`config.mk`:
```
export PLATFORM = asap7
export DESIGN_NAME = uart_wb_bridge
export DESIGN_NICKNAME = d
export VERILOG_FILES = /design/src/rtl/uart_rx.sv /design/src/rtl/uart_tx.sv /design/src/rtl/uart_wb_bridge.sv
export SDC_FILE = /design/constraint.sdc
export NUM_CORES = 1
export LEC_CHECK = 0
export BUFFER_PORTS_ARGS = -buffer_cell BUFx4_ASAP7_75t_R
export CAP_MARGIN = 30
export CORE_MARGIN = 3
export CORE_UTILIZATION = 55
export CORNER = TC
export CTS_CLUSTER_DIAMETER = 10
export CTS_CLUSTER_SIZE = 24
export DETAILED_ROUTE_END_ITERATION = 6
export GPL_TIMING_DRIVEN = 1
export MAX_ROUTING_LAYER = M5
export PLACE_DENSITY_LB_ADDON = 0.12
export SLEW_MARGIN = 25
export SYNTH_ARGS = -nofsm -noshare
export SYNTH_HDL_FRONTEND = slang
export SYNTH_HIERARCHICAL = 1
export SYNTH_MINIMUM_KEEP_SIZE = 0
export SYNTH_SLANG_ARGS = --single-unit
export TNS_END_PERCENT = 100
```
`constraint.sdc`:
```
# times in ps, capacitances in fF
create_clock -name clk -period 530 [get_ports clk]
set_input_delay 26.5 -clock clk [delete_from_list [all_inputs] [get_ports clk]]
set_output_delay 26.5 -clock clk [all_outputs]
set_load 2 [all_outputs]
```
`src/rtl/uart_rx.sv`:
```
// UART receiver: 8N1. Bit period is (div+1) clocks. The line passes through a
// two-flop synchroniser and a glitch filter, and every bit is sampled mid-bit.
module uart_rx #(
  parameter int DIV_WIDTH     = 8,
  parameter int GLITCH_FILTER = 2
) (
  input  logic                 clk,
  input  logic                 rst,
  input  logic                 rx,
  input  logic [DIV_WIDTH-1:0] div,
  output logic [7:0]           data,
  output logic                 stb
);
  logic [1:0]               sync;
  logic [GLITCH_FILTER-1:0] hist;
  logic                     filt;
  logic                     active;
  logic [DIV_WIDTH-1:0]     tick;
  logic [3:0]               bitn;
  logic [7:0]               sh;

  // Synchronise the line; the filtered level only changes after GLITCH_FILTER equal samples
  always_ff @(posedge clk or posedge rst) begin
    if (rst) begin
      sync <= 2'b11;
      hist <= '1;
      filt <= 1'b1;
    end else begin
      sync <= {sync[0], rx};
      hist <= GLITCH_FILTER'({hist, sync[1]});
      if (&hist)       filt <= 1'b1;
      else if (~|hist) filt <= 1'b0;
    end
  end

  // Frame receiver: half a bit to the centre of the start bit, then one full bit per sample
  always_ff @(posedge clk or posedge rst) begin
    if (rst) begin
      active <= 1'b0;
      tick   <= '0;
      bitn   <= '0;
      sh     <= '0;
      data   <= '0;
      stb    <= 1'b0;
    end else begin
      stb <= 1'b0;
      if (!active) begin
        if (!filt) begin
          active <= 1'b1;
          tick   <= div >> 1;
          bitn   <= '0;
        end
      end else if (tick != '0) begin
        tick <= tick - 1'b1;
      end else begin
        tick <= div;
        bitn <= bitn + 1'b1;
        if (bitn == 4'd0) begin
          // A start bit that is high again at its centre was a glitch
          if (filt) active <= 1'b0;
        end else if (bitn <= 4'd8) begin
          sh <= {filt, sh[7:1]};
        end else begin
          active <= 1'b0;
          if (filt) begin
            data <= sh;
            stb  <= 1'b1;
          end
        end
      end
    end
  end
endmodule

```
`src/rtl/uart_tx.sv`:
```
// UART transmitter: 8N1, bit period (div+1) clocks. Valid/ready: the byte on
// data is taken when valid is seen while idle, and valid must stay high until
// ack; ack pulses for one cycle at the end of the stop bit.
module uart_tx #(
  parameter int DIV_WIDTH = 8
) (
  input  logic                 clk,
  input  logic                 rst,
  input  logic [7:0]           data,
  input  logic                 valid,
  input  logic [DIV_WIDTH-1:0] div,
  output logic                 tx,
  output logic                 ack
);
  logic                 active;
  logic [DIV_WIDTH-1:0] tick;
  logic [3:0]           left;
  logic [8:0]           sh;

  assign ack = active && (tick >= div) && (left == 4'd0);

  // Shift out start, 8 data bits LSB first, then stop; the line idles high
  always_ff @(posedge clk or posedge rst) begin
    if (rst) begin
      active <= 1'b0;
      tick   <= '0;
      left   <= '0;
      sh     <= '1;
      tx     <= 1'b1;
    end else if (!active) begin
      if (valid) begin
        active <= 1'b1;
        tx     <= 1'b0;
        sh     <= {1'b1, data};
        left   <= 4'd9;
        tick   <= '0;
      end
    end else if (tick < div) begin
      tick <= tick + 1'b1;
    end else begin
      tick <= '0;
      if (left == 4'd0) begin
        active <= 1'b0;
      end else begin
        tx   <= sh[0];
        sh   <= {1'b1, sh[8:1]};
        left <= left - 1'b1;
      end
    end
  end
endmodule

```
`src/rtl/uart_wb_bridge.sv`:
```
// UART-to-Wishbone debug initiator: decodes read/write command frames from the
// host, runs one classic Wishbone cycle, and answers with a status byte plus
// read data.
module uart_wb_bridge #(
  parameter int DIV_WIDTH = 8,
  parameter int AW        = 8,
  parameter int DW        = 16,
  parameter int TO_W      = 8
) (
  input  logic                 clk,
  input  logic                 rst_n,
  input  logic                 uart_rx,
  output logic                 uart_tx,
  input  logic [DIV_WIDTH-1:0] uart_div,
  output logic [AW-1:0]        wb_addr,
  output logic [DW-1:0]        wb_wdata,
  input  logic [DW-1:0]        wb_rdata,
  output logic                 wb_we,
  output logic                 wb_cyc,
  input  logic                 wb_ack,
  output logic                 busy,
  output logic                 rx_drop
);
  localparam int AB = AW / 8;
  localparam int DB = DW / 8;
  // Last count value before the bus is abandoned (2^TO_W-1 cycles of wb_cyc)
  localparam logic [TO_W-1:0] TO_LAST = {{(TO_W-1){1'b1}}, 1'b0};

  typedef enum logic [2:0] {S_IDLE, S_ADDR, S_WDATA, S_BUS, S_STAT, S_RDATA} state_t;

  state_t          state, state_d;
  logic            rst;
  logic [7:0]      rx_data;
  logic            rx_stb;
  logic [7:0]      tx_data;
  logic            tx_valid;
  logic            tx_ack;
  logic            is_wr;
  logic [7:0]      cnt;
  logic [TO_W-1:0] to_cnt;
  logic [7:0]      status;
  logic [DW-1:0]   rdata_q;
  logic [AW+7:0]   addr_cat;
  logic [DW+7:0]   wdata_cat;
  logic            rsp_phase;

  assign rst       = ~rst_n;
  assign addr_cat  = {wb_addr, rx_data};
  assign wdata_cat = {wb_wdata, rx_data};
  assign rsp_phase = (state == S_BUS) || (state == S_STAT) || (state == S_RDATA);

  uart_rx #(.DIV_WIDTH(DIV_WIDTH), .GLITCH_FILTER(2)) u_rx (
    .clk(clk), .rst(rst), .rx(uart_rx), .div(uart_div), .data(rx_data), .stb(rx_stb)
  );

  uart_tx #(.DIV_WIDTH(DIV_WIDTH)) u_tx (
    .clk(clk), .rst(rst), .data(tx_data), .valid(tx_valid), .div(uart_div),
    .tx(uart_tx), .ack(tx_ack)
  );

  // State register
  always_ff @(posedge clk or negedge rst_n) begin
    if (!rst_n) state <= S_IDLE;
    else        state <= state_d;
  end

  // Next state and TX byte selection; valid only in STAT/RDATA
  always_comb begin
    state_d  = state;
    tx_valid = 1'b0;
    tx_data  = status;
    case (state)
      S_IDLE:  if (rx_stb && (rx_data == 8'h01 || rx_data == 8'h02)) state_d = S_ADDR;
      S_ADDR:  if (rx_stb && cnt == 8'(AB - 1)) state_d = is_wr ? S_WDATA : S_BUS;
      S_WDATA: if (rx_stb && cnt == 8'(DB - 1)) state_d = S_BUS;
      S_BUS:   if (wb_ack || to_cnt == TO_LAST) state_d = S_STAT;
      S_STAT: begin
        tx_valid = 1'b1;
        tx_data  = status;
        if (tx_ack) state_d = (!is_wr && status == 8'h00) ? S_RDATA : S_IDLE;
      end
      S_RDATA: begin
        tx_valid = 1'b1;
        tx_data  = rdata_q[DW-1 -: 8];
        if (tx_ack && cnt == 8'(DB - 1)) state_d = S_IDLE;
      end
      default: state_d = S_IDLE;
    endcase
  end

  // Frame capture, bus cycle control, response sequencing and status flags
  always_ff @(posedge clk or negedge rst_n) begin
    if (!rst_n) begin
      wb_addr  <= '0;
      wb_wdata <= '0;
      wb_we    <= 1'b0;
      wb_cyc   <= 1'b0;
      busy     <= 1'b0;
      rx_drop  <= 1'b0;
      is_wr    <= 1'b0;
      cnt      <= '0;
      to_cnt   <= '0;
      status   <= '0;
      rdata_q  <= '0;
    end else begin
      busy <= (state_d != S_IDLE);
      if (rx_stb && rsp_phase) rx_drop <= 1'b1;
      case (state)
        S_IDLE: begin
          if (state_d == S_ADDR) begin
            is_wr <= (rx_data == 8'h02);
            cnt   <= '0;
          end
        end
        S_ADDR: begin
          if (rx_stb) begin
            wb_addr <= addr_cat[AW-1:0];
            cnt     <= (state_d == S_ADDR) ? cnt + 1'b1 : 8'd0;
          end
          if (state_d == S_BUS) begin
            wb_cyc <= 1'b1;
            wb_we  <= is_wr;
            to_cnt <= '0;
          end
        end
        S_WDATA: begin
          if (rx_stb) begin
            wb_wdata <= wdata_cat[DW-1:0];
            cnt      <= cnt + 1'b1;
          end
          if (state_d == S_BUS) begin
            wb_cyc <= 1'b1;
            wb_we  <= is_wr;
            to_cnt <= '0;
          end
        end
        S_BUS: begin
          // An ack on the terminal-count cycle still counts as success
          if (wb_ack) begin
            wb_cyc <= 1'b0;
            wb_we  <= 1'b0;
            status <= 8'h00;
            if (!is_wr) rdata_q <= wb_rdata;
          end else if (to_cnt == TO_LAST) begin
            wb_cyc <= 1'b0;
            wb_we  <= 1'b0;
            status <= 8'hEE;
          end else begin
            to_cnt <= to_cnt + 1'b1;
          end
        end
        S_STAT: cnt <= '0;
        S_RDATA: begin
          if (tx_ack) begin
            rdata_q <= rdata_q << 8;
            cnt     <= cnt + 1'b1;
          end
        end
        default: ;
      endcase
    end
  end
endmodule

```
### Word-level counts from Yosys, hierarchy flattened

Index checks and enable logic that the tools add are counted.

* add/sub/neg operators: 6
* magnitude comparators: 3
* equal/unequal tests: 26
* muxes and demuxes: 70
* bitwise gates (word level): 3
* reduce and logical (&&, ||, !) cells: 41

Operator list (number)
* 8-bit two-way mux: 17
* 16-bit two-way mux: 3
* 8-bit case mux with 5 select lines: 1
* 9-bit two-way mux: 4
* 16-bit case mux with 2 select lines: 1
* 4-bit two-way mux: 7
* 1-bit two-way mux: 26
* 8-bit by 1-bit adder with 8-bit output, second input constant: 3
* 3-bit two-way mux: 7
* 2-bit inequality test, second input constant: 10
* 3-bit case mux with 6 select lines: 1
* 8-bit by 1-bit equality test with 1-bit output, second input constant: 2
* 8-bit logical NOT: 2
* 8-bit case mux with 2 select lines: 1
* 2-bit AND reduction: 6
* 4-bit AND reduction: 3
* 5-bit AND reduction: 2
* 3-bit by 2-bit equality test with 1-bit output, second input constant: 3
* 8-bit by 2-bit equality test with 1-bit output, second input constant: 1
* 8-bit equality test, second input constant: 1
* 8-bit greater-or-equal comparator: 1
* 1-bit logical AND: 8
* 4-bit logical NOT: 2
* 8-bit < comparator: 1
* other kinds (19): 36

* register bits: 130
* input bits: 28
* output and inout bits: 29
* logic and storage cells: 175

### Longest topological paths before layout

Gate-level depths: netlist of the first run.

* word-level depth: 10
* mapped depth: 13
* depth with buffers taken out: 10

### Cells and area by module

Netlist of the first run, hierarchy kept.

By module, submodules not included
* uart_wb_bridge: times used 1, cells an instance 353, area each 50.388 um^2, seq. area each 24.640 um^2
* uart_rx: times used 1, cells an instance 185, area each 27.746 um^2, seq. area each 13.268 um^2
* uart_tx: times used 1, cells an instance 138, area each 20.354 um^2, seq. area each 8.340 um^2

### Worst setup path after synthesis of the first run

Ideal clock, no wire load.

* path kind: reg2reg
* start: register u_tx.tick[4]
* end: register to_cnt[1]
* setup time: 25.8 ps
* data arrival time: 433.8 ps
* required time: 504.2 ps
* path slack: 70.4 ps
* stages on the path, launching flop included: 13
* path buffers: 2
* period minus slack after synthesis: 459.6 ps
* cell sequence: DFFASRHQNx1 XNOR2x1 OR5x1 AO21x2 BUFx6f AOI211x1 AND4x1 OA22x2 AND4x2 INVx4 BUFx12f OA211x2 AOI21x1

* word-level cells in the longest chain between the ends: 9
* elaborated cells between the ends (all ways): 10
* classes of those cells: order compare: 1; eq/ne: 2; mux: 3; reduce/logical: 4

Ends and longest elaborated chain
* start, declared: RTL line uart_tx.sv:16 `logic [DIV_WIDTH-1:0] tick;`
* start signal, assigned: RTL line uart_tx.sv:39 `tick <= tick + 1'b1;`
* 8-bit greater-or-equal comparator (*): RTL line uart_tx.sv:20 `assign ack = active && (tick >= div) && (left == 4'd0);`
* 1-bit logical AND (*) (2 in a row): RTL line uart_tx.sv:20
* via tx_ack: RTL line uart_wb_bridge.sv:37 `logic tx_ack;`
* 1-bit logical AND: RTL line uart_wb_bridge.sv:85 `if (tx_ack && cnt == 8'(DB - 1)) state_d = S_IDLE;`
* 3-bit two-way mux: RTL line uart_wb_bridge.sv:85
* 3-bit case mux with 6 select lines (*): RTL line uart_wb_bridge.sv:72 `case (state)`
* via state_d[0]: RTL line uart_wb_bridge.sv:31 `state_t state, state_d;`
* 3-bit by 2-bit equality test with 1-bit output (*): RTL line uart_wb_bridge.sv:120, uart_wb_bridge.sv:131
* 2-bit by 1-bit inequality test with 1-bit output (no source line) (*)
* 4-bit AND reduction (no source line) (*)
* end signal, assigned: RTL line uart_wb_bridge.sv:149 `to_cnt <= to_cnt + 1'b1;`
* end, declared: RTL line uart_wb_bridge.sv:40 `logic [TO_W-1:0] to_cnt;`

Mark *: on every way through the listed nets, which the timed path passes. The rest lies on a longest branch.
A chain may end at the register's enable or synchronous reset.

### Final worst setup path of the first run

* start: register u_tx.tick[5]
* end: register to_cnt[3]

* word-level cells in the longest chain between the ends: 9
* elaborated cells between the ends (all ways): 10
* classes of those cells: order compare: 1; eq/ne: 2; mux: 3; reduce/logical: 4

Ends and longest elaborated chain (RTL line)
* 8-bit greater-or-equal comparator (*): uart_tx.sv:20
* 1-bit logical AND (*) (2 in a row): uart_tx.sv:20
* via tx_ack: uart_wb_bridge.sv:37
* 1-bit logical AND: uart_wb_bridge.sv:85
* 3-bit two-way mux: uart_wb_bridge.sv:85
* 3-bit case mux with 6 select lines (*): uart_wb_bridge.sv:72
* 3-bit by 2-bit equality test with 1-bit output (*): uart_wb_bridge.sv:120, uart_wb_bridge.sv:131
* 2-bit by 1-bit inequality test with 1-bit output (no source line) (*)
* 4-bit AND reduction (no source line) (*)

Marked as above.

==> qor.csv, run 1 <==
stage,metric,value,unit
power,clock share of power,34.2,%
place,Final GP Congestion,0.560,
synthesis,Avg Synthesized Cell Area,0.146,µm²
sta,Setup-failing EPs final,0,
drt,Iter 0 DRT Violations,179,
power,Sw Pwr,0.000304,W
drt,routed length on M4,194,µm
clocking,CTS buffer count,17,
drt,final WL,1910,µm
setup_path,path depth of the worst reg2reg path,10,
clocking,TritonCTS clock tree,done,
sta,Final Skew,6.83,ps
final_layout,"Area growth, synth to finish",20.0,%
clocking,Clock transition at path regs,14,ps
floorplanning,Core Box Area,173,µm²
synthesis,XOR/XNOR Fraction of Synth Area,2.15,%
clocking,post-CTS setup buffers,0,
sta,Slew HR,33.3,%
synthesis,post-synthesis cell type count,54,
drt,drt drc,0,
power,Int Pwr,0.000592,W
floorplanning,Rows,48,
global_route,pin count of the biggest net entering global routing,45,
synthesis,post-synthesis sequential area ratio,47.0,%
floorplanning,IO Pins,57,
sta,RSZ-0062 raised after global routing,false,
worst_hold_path,HP Class,input pin to flip-flop,
global_route,Overflow after GRT,0,
run_status,status,"finished, final reports clean",
synthesis,Gate Count Post-Synth,676,
synthesis,adder-cell share of the synthesized area,0.415,%
synthesis,compound-cell area share of the yosys netlist,22.9,%
sta,Fin. Hold Viols,0,
floorplanning,Initial Util,57.0,%
worst_hold_path,hold_sp,wb_ack,
floorplanning,die area,376,µm²
sta,setup TNS,0,ps
drt,routed len/inst,1.92,µm
worst_hold_path,Worst Hold Depth,4,
power,Lkg Pwr,95.3,nW
synthesis,Yosys warnings,34,
setup_path,Crit Reg-Reg Startpoint,u_tx/tick[5],
synthesis,number of synthesized register bits,122,
drt,1st-pass router iterations,4,
flow_run,max-cap violations,0,
synthesis,Main synth FF type,DFFASRHQNx1,
power,Final Total Pwr,0.000896,W
clocking,Clock Path Buffers,2,
final_layout,share of cells above drive strength 1,30.3,%
drt,via count,6975,
drt,Final ANT Viol Nets,0,
power,Comb power frac,28.7,%
clocking,CTS Sinks,122,
power,Sw Share,33.9,%
place,dpl hpwl,1380,µm
sta,max-slew violation count,0,
final_layout,fin nets,915,
setup_path,CP Max Fanout,14,
setup_path,Arrival @ worst endpoint,540,ps
synthesis,Synth Cell Area,98.5,µm²
setup_path,crit end category,flip-flop,
power,Sequential Power Share,37.1,%
synthesis,simple-gate share of the synthesized area,19.5,%
sta,period utilisation layout,90.2,%
setup_path,"Req. time, crit path",592,ps
synthesis,main combinational cell family by area after synthesis,compound AO/OA/AOI/OAI gates,
power,maximum vdd drop,2.74,mV
setup_path,critical path startpoint category,flip-flop,
place,# port buffers,56,
sta,Worst Tran Pin Value,214,ps
sta,Final min period,478,ps
setup_path,critical setup path kind,flip-flop to flip-flop,
global_route,first-pass GRT wire length,3140,µm
synthesis,Async SR Flop Fraction,100,%
place,Placed Area,110,µm²
drt,post-route M2 wirelength,696,µm
clocking,CTS HTree Levels,4,
clocking,clock latency on the worst-skew pair,84,ps
drt,routed wl M3,971,µm
global_route,GRT Overall Usage,7.98,%
setup_path,FF-to-FF End,to_cnt[3],
drt,Vias/cell,7.01,
sta,f_max,2090,MHz
clocking,CTS Root Cell,BUFx4,
floorplanning,Die Span X,19.4,µm
power,pwr dens,7580,mW/mm²
worst_hold_path,WHS Endpoint,wb_cyc,
setup_path,flop-to-flop setup slack,52,ps
global_route,number of global-route vias before repair,6399,
floorplanning,Die Span Y,19.4,µm
final_layout,number of diodes,0,
final_layout,design area,118,µm²
## per-stage QoR
| step | hold slack [ps] | setup WS, ps | utilization [%] | cells |
|---|---|---|---|---|
| 2_1_floorplan | 5.34 | 70.4 | - | 795 |
| 3_3_place_gp | 39.1 | 61.7 | 63.4 | 921 |
| 3_5_place_dp | 39.2 | 55.4 | 63.4 | 921 |
| 4_1_cts | 0.642 | 54.8 | 68.2 | 991 |
| 5_1_grt | 1.61 | 39.5 | 68.4 | 995 |
| 6_report | 5.74 | 52.0 | 68.4 | 995 |
## cell families (layout without fill, tap and decap cells)
logic type | Yosys count | count (layout)
and+or+nand+nor | 202 | 202
buffers and inverters | 137 | 241
other | 3 | 122
AOI/OAI and AO/OA | 196 | 196
xor gates and xnor gates | 13 | 13
DFF | 122 | 122
adders and majority gates | 3 | 3
## layout make-up
type	count	area, µm²
repair buffers	105	9.43
clock inverters	3	0.248
inverters	105	4.68
flip-flops and latches	122	46.2
well taps	96	2.80
multi-input cells	414	44.3
fillers	844	54.7
tie cells	122	5.34
clock buffers	28	5.13
## flip-flops by register name, summed over array words and instances, names as in the netlist, 2 cells and up
signal,cells
cnt,8
rdata_q,16
state,3
to_cnt,8
u_rx/bitn,4
u_rx/data,8
u_rx/hist,2
u_rx/sh,8
u_rx/sync,2
u_rx/tick,8
u_tx/left,4
u_tx/sh,8
u_tx/tick,8
wb_addr,8
wb_wdata,16
## worst max-delay path, cell delays in order, from the launching register on
cell and delay [ps]:
DFFASRHQNx1 87, AND2x4 35, OR5x1 41, AO21x2 46, AOI211x1 41, AND4x1 46
OA22x2 26, AND4x2 51, INVx4 21, OA211x2 44, AOI21x1 13
## routing by layer
metal / track usage, % / vias up / share of wire, %
M4: 2.13 / 52 / 10
M6: - / 0 / 0
M5: 1.61 / 0 / 2.6
M1: - / 2627 / -
M3: 12.3 / 445 / 51
M2: 13.8 / 3851 / 36
M7: - / - / 0
## power by group through the flow
stage | registers (W) | logic [W] | clock network [W]
after CTS | 0.000333 | 0.000255 | 0.000309
final | 0.000333 | 0.000257 | 0.000306
after detailed placement | 0.000337 | 0.000248 | 0
after global placement | 0.000335 | 0.000244 | 0
after global routing | 0.000337 | 0.000270 | 0.000318
after floorplan | 0.000318 | 0.000246 | 0
## synth_stat cells, types with 3 or more instances
cell | number | area, µm²
AOI21x1 | 45 | 5.25
DFFASRHQNx1 | 122 | 46.2
AO21x1 | 45 | 3.94
BUFx6f | 8 | 1.17
OR3x1 | 22 | 1.92
OAI21x1 | 5 | 0.583
AND4x1 | 10 | 1.02
OR4x1 | 11 | 1.12
OR2x2 | 5 | 0.437
AND2x2 | 29 | 2.54
AOI22x1 | 10 | 1.46
BUFx2 | 21 | 1.53
AND5x1 | 4 | 0.467
OA22x2 | 4 | 0.583
AOI211x1 | 4 | 0.700
AO221x1 | 8 | 1.17
OA21x2 | 29 | 2.96
NOR3x1 | 3 | 0.481
XNOR2x2 | 7 | 1.12
TIEHIx1 | 3 | 0.131
AO32x1 | 7 | 0.816
AND3x1 | 36 | 3.15
AND4x2 | 3 | 0.350
NOR2x1 | 25 | 2.19
INVx2 | 3 | 0.175
OA211x2 | 26 | 3.03
INVx1 | 101 | 4.42
XOR2x2 | 4 | 0.642
NAND3x1 | 3 | 0.481
OR4x2 | 3 | 0.350
NAND2x1 | 36 | 3.15
## placed cells by master (no fill, tap or decap), types with 5 or more instances in the layout
| cell | instances |
|---|---|
| AND2x2 | 29 |
| AND3x1 | 36 |
| AND4x1 | 10 |
| AO21x1 | 45 |
| AO221x1 | 8 |
| AO32x1 | 7 |
| AOI21x1 | 45 |
| AOI22x1 | 10 |
| BUFx10 | 21 |
| BUFx2 | 46 |
| BUFx3 | 5 |
| BUFx4 | 57 |
| DFFASRHQNx1 | 122 |
| INVx1 | 101 |
| NAND2x1 | 36 |
| NOR2x1 | 25 |
| OA211x2 | 26 |
| OA21x2 | 29 |
| OAI21x1 | 5 |
| OR2x2 | 5 |
| OR3x1 | 22 |
| OR4x1 | 11 |
| TIEHIx1 | 122 |
| XNOR2x2 | 7 |
## timing repair
action,4_1_cts,5_1_grt
hold endpoints to repair,46,4
resized for setup,0,0
hold buffers,39,4
## worst max path at each step
stage,from,endpoint,slack (ps),cells after the start
after CTS,u_tx/tick[5],to_cnt[3],55,10
after detailed placement,u_tx/tick[5],to_cnt[5],55,10
after global placement,u_tx/tick[5],to_cnt[1],62,10
final,u_tx/tick[5],to_cnt[3],52,10
after floorplan,u_tx/tick[4],to_cnt[1],70,12
after global routing,u_tx/tick[5],to_cnt[6],40,10
Power figures use the tool's default switching activity.
==> run 2: changes to the inputs <==
==> constraint.sdc (replaced) <==
# times in ps, capacitances in fF
create_clock -name clk -period 530 [get_ports clk]
set_input_delay 0 -clock clk [delete_from_list [all_inputs] [get_ports clk]]
set_output_delay 0 -clock clk [all_outputs]
set_load 2 [all_outputs]
==> qor.csv, run 2 (synthesized netlist as in run 1, its figures left out) <==
stage,metric,value,unit
sta,Final Skew,5.50,ps
final_layout,share of cells above drive strength 1,33.5,%
drt,Final ANT Viol Nets,0,
sta,RSZ-0062 raised after global routing,false,
final_layout,"Area growth, synth to finish",23.1,%
sta,Fin. Hold Viols,0,
clocking,Clock transition at path regs,14,ps
drt,1st-pass router iterations,4,
final_layout,number of diodes,0,
worst_hold_path,HP Class,input pin to flip-flop,
floorplanning,Rows,48,
clocking,post-CTS setup buffers,0,
sta,Worst Tran Pin Value,212,ps
run_status,status,"finished, final reports clean",
sta,f_max,2070,MHz
drt,routed length on M4,180,µm
sta,Final min period,482,ps
clocking,CTS Root Cell,BUFx4,
drt,Iter 0 DRT Violations,182,
setup_path,critical setup path kind,flip-flop to flip-flop,
global_route,GRT Overall Usage,8.35,%
setup_path,Arrival @ worst endpoint,545,ps
clocking,TritonCTS clock tree,done,
clocking,CTS resizes,0,
power,Lkg Pwr,98.8,nW
final_layout,Largest regs,"rdata_q (16), wb_wdata (16)",
place,Placed Area,110,µm²
drt,final WL,1980,µm
clocking,CTS Sinks,122,
setup_path,crit end category,flip-flop,
drt,post-route M2 wirelength,750,µm
setup_path,CP Max Fanout,14,
drt,Vias/cell,6.93,
drt,drt drc,0,
drt,routed wl M3,992,µm
clocking,cts hold-fix bufs,83,
floorplanning,Core Box Area,173,µm²
clocking,Clock Path Buffers,2,
sta,period utilisation layout,90.9,%
place,# port buffers,56,
final_layout,fin nets,959,
drt,routed len/inst,1.90,µm
sta,max-slew violation count,0,
floorplanning,die area,376,µm²
floorplanning,Die Span X,19.4,µm
setup_path,critical path startpoint category,flip-flop,
final_layout,Fillers,888,
place,dpl hpwl,1380,µm
sta,setup TNS,0,ps
sta,Slew HR,33.6,%
power,pwr dens,7480,mW/mm²
final_layout,highest-count cells in the layout ignoring fill and taps,"DFFASRHQNx1, TIEHIx1, INVx1",
setup_path,"Req. time, crit path",593,ps
final_layout,design area,121,µm²
clocking,CTS buffer count,17,
floorplanning,IO Pins,57,
clocking,CTS HTree Levels,4,
floorplanning,Initial Util,57.0,%
flow_run,max-cap violations,0,
floorplanning,Die Span Y,19.4,µm
power,maximum vdd drop,2.67,mV
place,Final GP Congestion,0.578,
sta,Setup-failing EPs final,0,
clocking,clock latency on the worst-skew pair,85,ps
global_route,pin count of the biggest net entering global routing,43,
global_route,first-pass GRT wire length,3260,µm
global_route,number of global-route vias before repair,6616,
global_route,Overflow after GRT,0,
drt,via count,7205,
-- run 2: layout make-up --
type	instances	area, µm²	area share, %
Sequential cell	122	46.2	38.1
Clock inverter	4	0.306	0.253
Multi-Input combinational cell	414	44.3	36.5
Tap cell	96	2.80	2.31
Clock buffer	27	5.00	4.12
Inverter	105	4.68	3.86
Tie cell	122	5.34	4.40
Timing Repair Buffer	149	12.6	10.4
-- run 2: report_power, final --
part | switching, W | internal, W
registers | 0.0000642 | 0.000269
clock network | 0.000108 | 0.000193
logic | 0.000135 | 0.000137
-- run 2: through the flow --
step | std cells | utilization, % | hold slack [ps] | setup slack (ps) | power (W)
CTS | 1035 | 70.0 | 0.724 | 53.1 | 0.000906
detailed placement | 921 | 63.4 | 12.7 | 52.0 | 0.000585
global placement | 921 | 63.4 | 12.6 | 61.0 | 0.000580
global route | 1039 | 70.1 | 0.690 | 32.2 | 0.000938
finish | 1039 | 70.1 | 4.57 | 48.0 | 0.000907
floorplan | 795 | - | -21.2 | 70.4 | 0.000564
-- run 2: critical path, cell delays in order, from the launching register on --
cell         delay, ps
DFFASRHQNx1         87
AND2x4              35
OR5x1               41
AO21x2              46
AOI211x1            43
AND4x1              47
OA22x2              26
AND4x2              52
INVx4               21
OA211x2             44
AOI21x1             14
-- run 2: metal layers --
metal | share of wire (%) | GRT usage (%) | vias up
M1 | - | - | 2717
M2 | 38 | 14.4 | 4043
M3 | 50 | 12.8 | 397
M4 | 9.1 | 2.41 | 48
M5 | 2.5 | 1.64 | 0
M6 | 0 | - | 0
M7 | 0 | - | -
-- run 2: final timing paths --
check / cells after the start / endpoint / start / slack [ps]
setup / recovery: 10 / to_cnt[6] / u_tx/tick[5] / 48
hold / removal: 6 / rdata_q[9] / wb_rdata[9] / 5
setup reg to reg: 10 / to_cnt[6] / u_tx/tick[5] / 48
hold reg to reg: 1 / u_rx/hist[0] / u_rx/sync[1] / 47
max in group asynchronous: 8 / u_rx/data[3] / rst_n / 381
min in group asynchronous: 6 / to_cnt[1] / rst_n / 19
==> run 3: changes to the inputs <==
Settings changed: CTS_BUF_LIST set to BUFx8_ASAP7_75t_R, REMOVE_ABC_BUFFERS set to 1.
==> qor.csv, run 3 (synthesized netlist as in run 1, its figures left out) <==
stage,metric,value,unit
power,Lkg Pwr,92.9,nW
place,Cells after DPL,920,
floorplanning,die area,376,µm²
worst_hold_path,WHS Endpoint,rdata_q[8],
floorplanning,Die Span Y,19.4,µm
drt,Iter 0 DRT Violations,239,
drt,final WL,1890,µm
global_route,GRT Overall Usage,7.92,%
power,Sequential Power Share,40.6,%
power,clock share of power,27.9,%
floorplanning,Core Box Area,173,µm²
clocking,cts hold-fix bufs,45,
setup_path,"Req. time, crit path",575,ps
global_route,number of global-route vias before repair,6473,
drt,Vias/cell,6.96,
global_route,pin count of the biggest net entering global routing,66,
clocking,CTS Sinks,122,
final_layout,"Area growth, synth to finish",18.8,%
sta,Slew HR,31.8,%
setup_path,flop-to-flop setup slack,56,ps
setup_path,crit-path max cell delay,87,ps
global_route,Overflow after GRT,0,
power,Int Pwr,0.000522,W
setup_path,critical path startpoint category,flip-flop,
clocking,clock latency on the worst-skew pair,64,ps
flow_run,max-cap violations,0,
power,Final Total Pwr,0.000821,W
drt,drt drc,0,
clocking,CTS Root Cell,BUFx8,
sta,max-slew violation count,0,
floorplanning,Rows,48,
worst_hold_path,Worst Hold Depth,5,
sta,setup TNS,0,ps
place,# port buffers,56,
worst_hold_path,HP Class,input pin to flip-flop,
clocking,post-CTS setup buffers,0,
final_layout,fin nets,917,
clocking,Clock transition at path regs,16,ps
sta,Fin. Hold Viols,0,
floorplanning,Initial Util,57.0,%
setup_path,crit end category,flip-flop,
drt,Final ANT Viol Nets,0,
final_layout,final non-filler cell total,996,
final_layout,highest-count cells in the layout ignoring fill and taps,"DFFASRHQNx1, TIEHIx1, INVx1",
setup_path,Arrival @ worst endpoint,519,ps
global_route,first-pass GRT wire length,3140,µm
setup_path,path depth of the worst reg2reg path,10,
drt,routed len/inst,1.90,µm
final_layout,number of diodes,0,
clocking,CTS buffer count,17,
sta,Worst Tran Pin Value,218,ps
power,maximum vdd drop,2.37,mV
setup_path,critical setup path kind,flip-flop to flip-flop,
worst_hold_path,hold_sp,wb_rdata[8],
place,Final GP Congestion,0.585,
setup_path,CP Max Fanout,14,
power,Sw Share,36.4,%
final_layout,Largest regs,"rdata_q (16), wb_wdata (16)",
run_status,status,"finished, final reports clean",
final_layout,design area,117,µm²
setup_path,Worst path slowest cell,DFFASRHQNx1,
clocking,Clock Path Buffers,2,
setup_path,FF-to-FF End,to_cnt[6],
floorplanning,IO Pins,57,
place,Placed Area,110,µm²
drt,via count,6930,
sta,Final Skew,6.10,ps
drt,1st-pass router iterations,4,
final_layout,share of cells above drive strength 1,30.2,%
power,Comb power frac,31.5,%
power,pwr dens,7020,mW/mm²
place,dpl hpwl,1360,µm
sta,RSZ-0062 raised after global routing,false,
setup_path,Crit Reg-Reg Startpoint,u_tx/tick[5],
sta,f_max,2110,MHz
floorplanning,Die Span X,19.4,µm
power,Sw Pwr,0.000299,W
clocking,CTS HTree Levels,4,
clocking,TritonCTS clock tree,done,
setup_path,cell breakdown of the critical path,AND2x4 > OR5x1 > AO21x2 > AOI211x1 > AND4x1 > OA22x2 > AND4x2 > INVx4 > OA211x2 > AOI21x1,
sta,Setup-failing EPs final,0,
sta,Final min period,474,ps
sta,period utilisation layout,89.5,%
## run 3: power groups by stage
stage	sequential, W	combinational, W	clock, W
floorplan	0.000329	0.000214	0
global placement	0.000335	0.000244	0
detailed placement	0.000337	0.000248	0
CTS	0.000332	0.000257	0.000231
global route	0.000337	0.000272	0.000241
finish	0.000333	0.000259	0.000229
## run 3: worst max-delay path by stage
stage	start	to	slack, ps	depth (start not counted)
floorplan	u_tx/active	to_cnt[1]	65	10
global placement	u_tx/tick[5]	to_cnt[1]	63	10
detailed placement	u_tx/tick[5]	to_cnt[1]	57	10
CTS	u_tx/tick[5]	to_cnt[6]	57	10
global route	u_tx/tick[5]	to_cnt[5]	43	10
finish	u_tx/tick[5]	to_cnt[6]	56	10
## run 3: worst max-delay path: cells and delay by family (launching register included)
family	cells	cell delay [ps]
AO/OA/AOI/OAI	5	171
buffers and inverters	1	20
AND/OR/NAND/NOR	4	173
flip-flops	1	87
## run 3: metrics by stage
step                      worst slack, ps  util [%]  hold slack [ps]
final                                55.6      67.7             2.74
after detailed placement             56.6      63.4             12.7
after global placement               63.1      63.4             12.7
after floorplan                      65.4         -            -21.2
after CTS                            57.2      67.7             2.79
after global routing                 43.0      67.7            0.629
## run 3: routing by layer
metal	part of all wire [%]	wire length, µm	global-route usage, %
M2	37	707	13.6
M3	51	966	12.2
M4	9.1	172	2.34
M5	2.3	43	1.46
M6	0	0	-
M7	0	0	-
## run 3: layout make-up
type                            count  area (µm²)
Fill cell                         909        55.8
Inverter                          105        4.68
Sequential cell                   122        46.2
Clock inverter                     11       0.671
Multi-Input combinational cell    414        44.3
Tap cell                           96        2.80
Tie cell                          122        5.34
Timing Repair Buffer              107        9.67
Clock buffer                       19        3.32
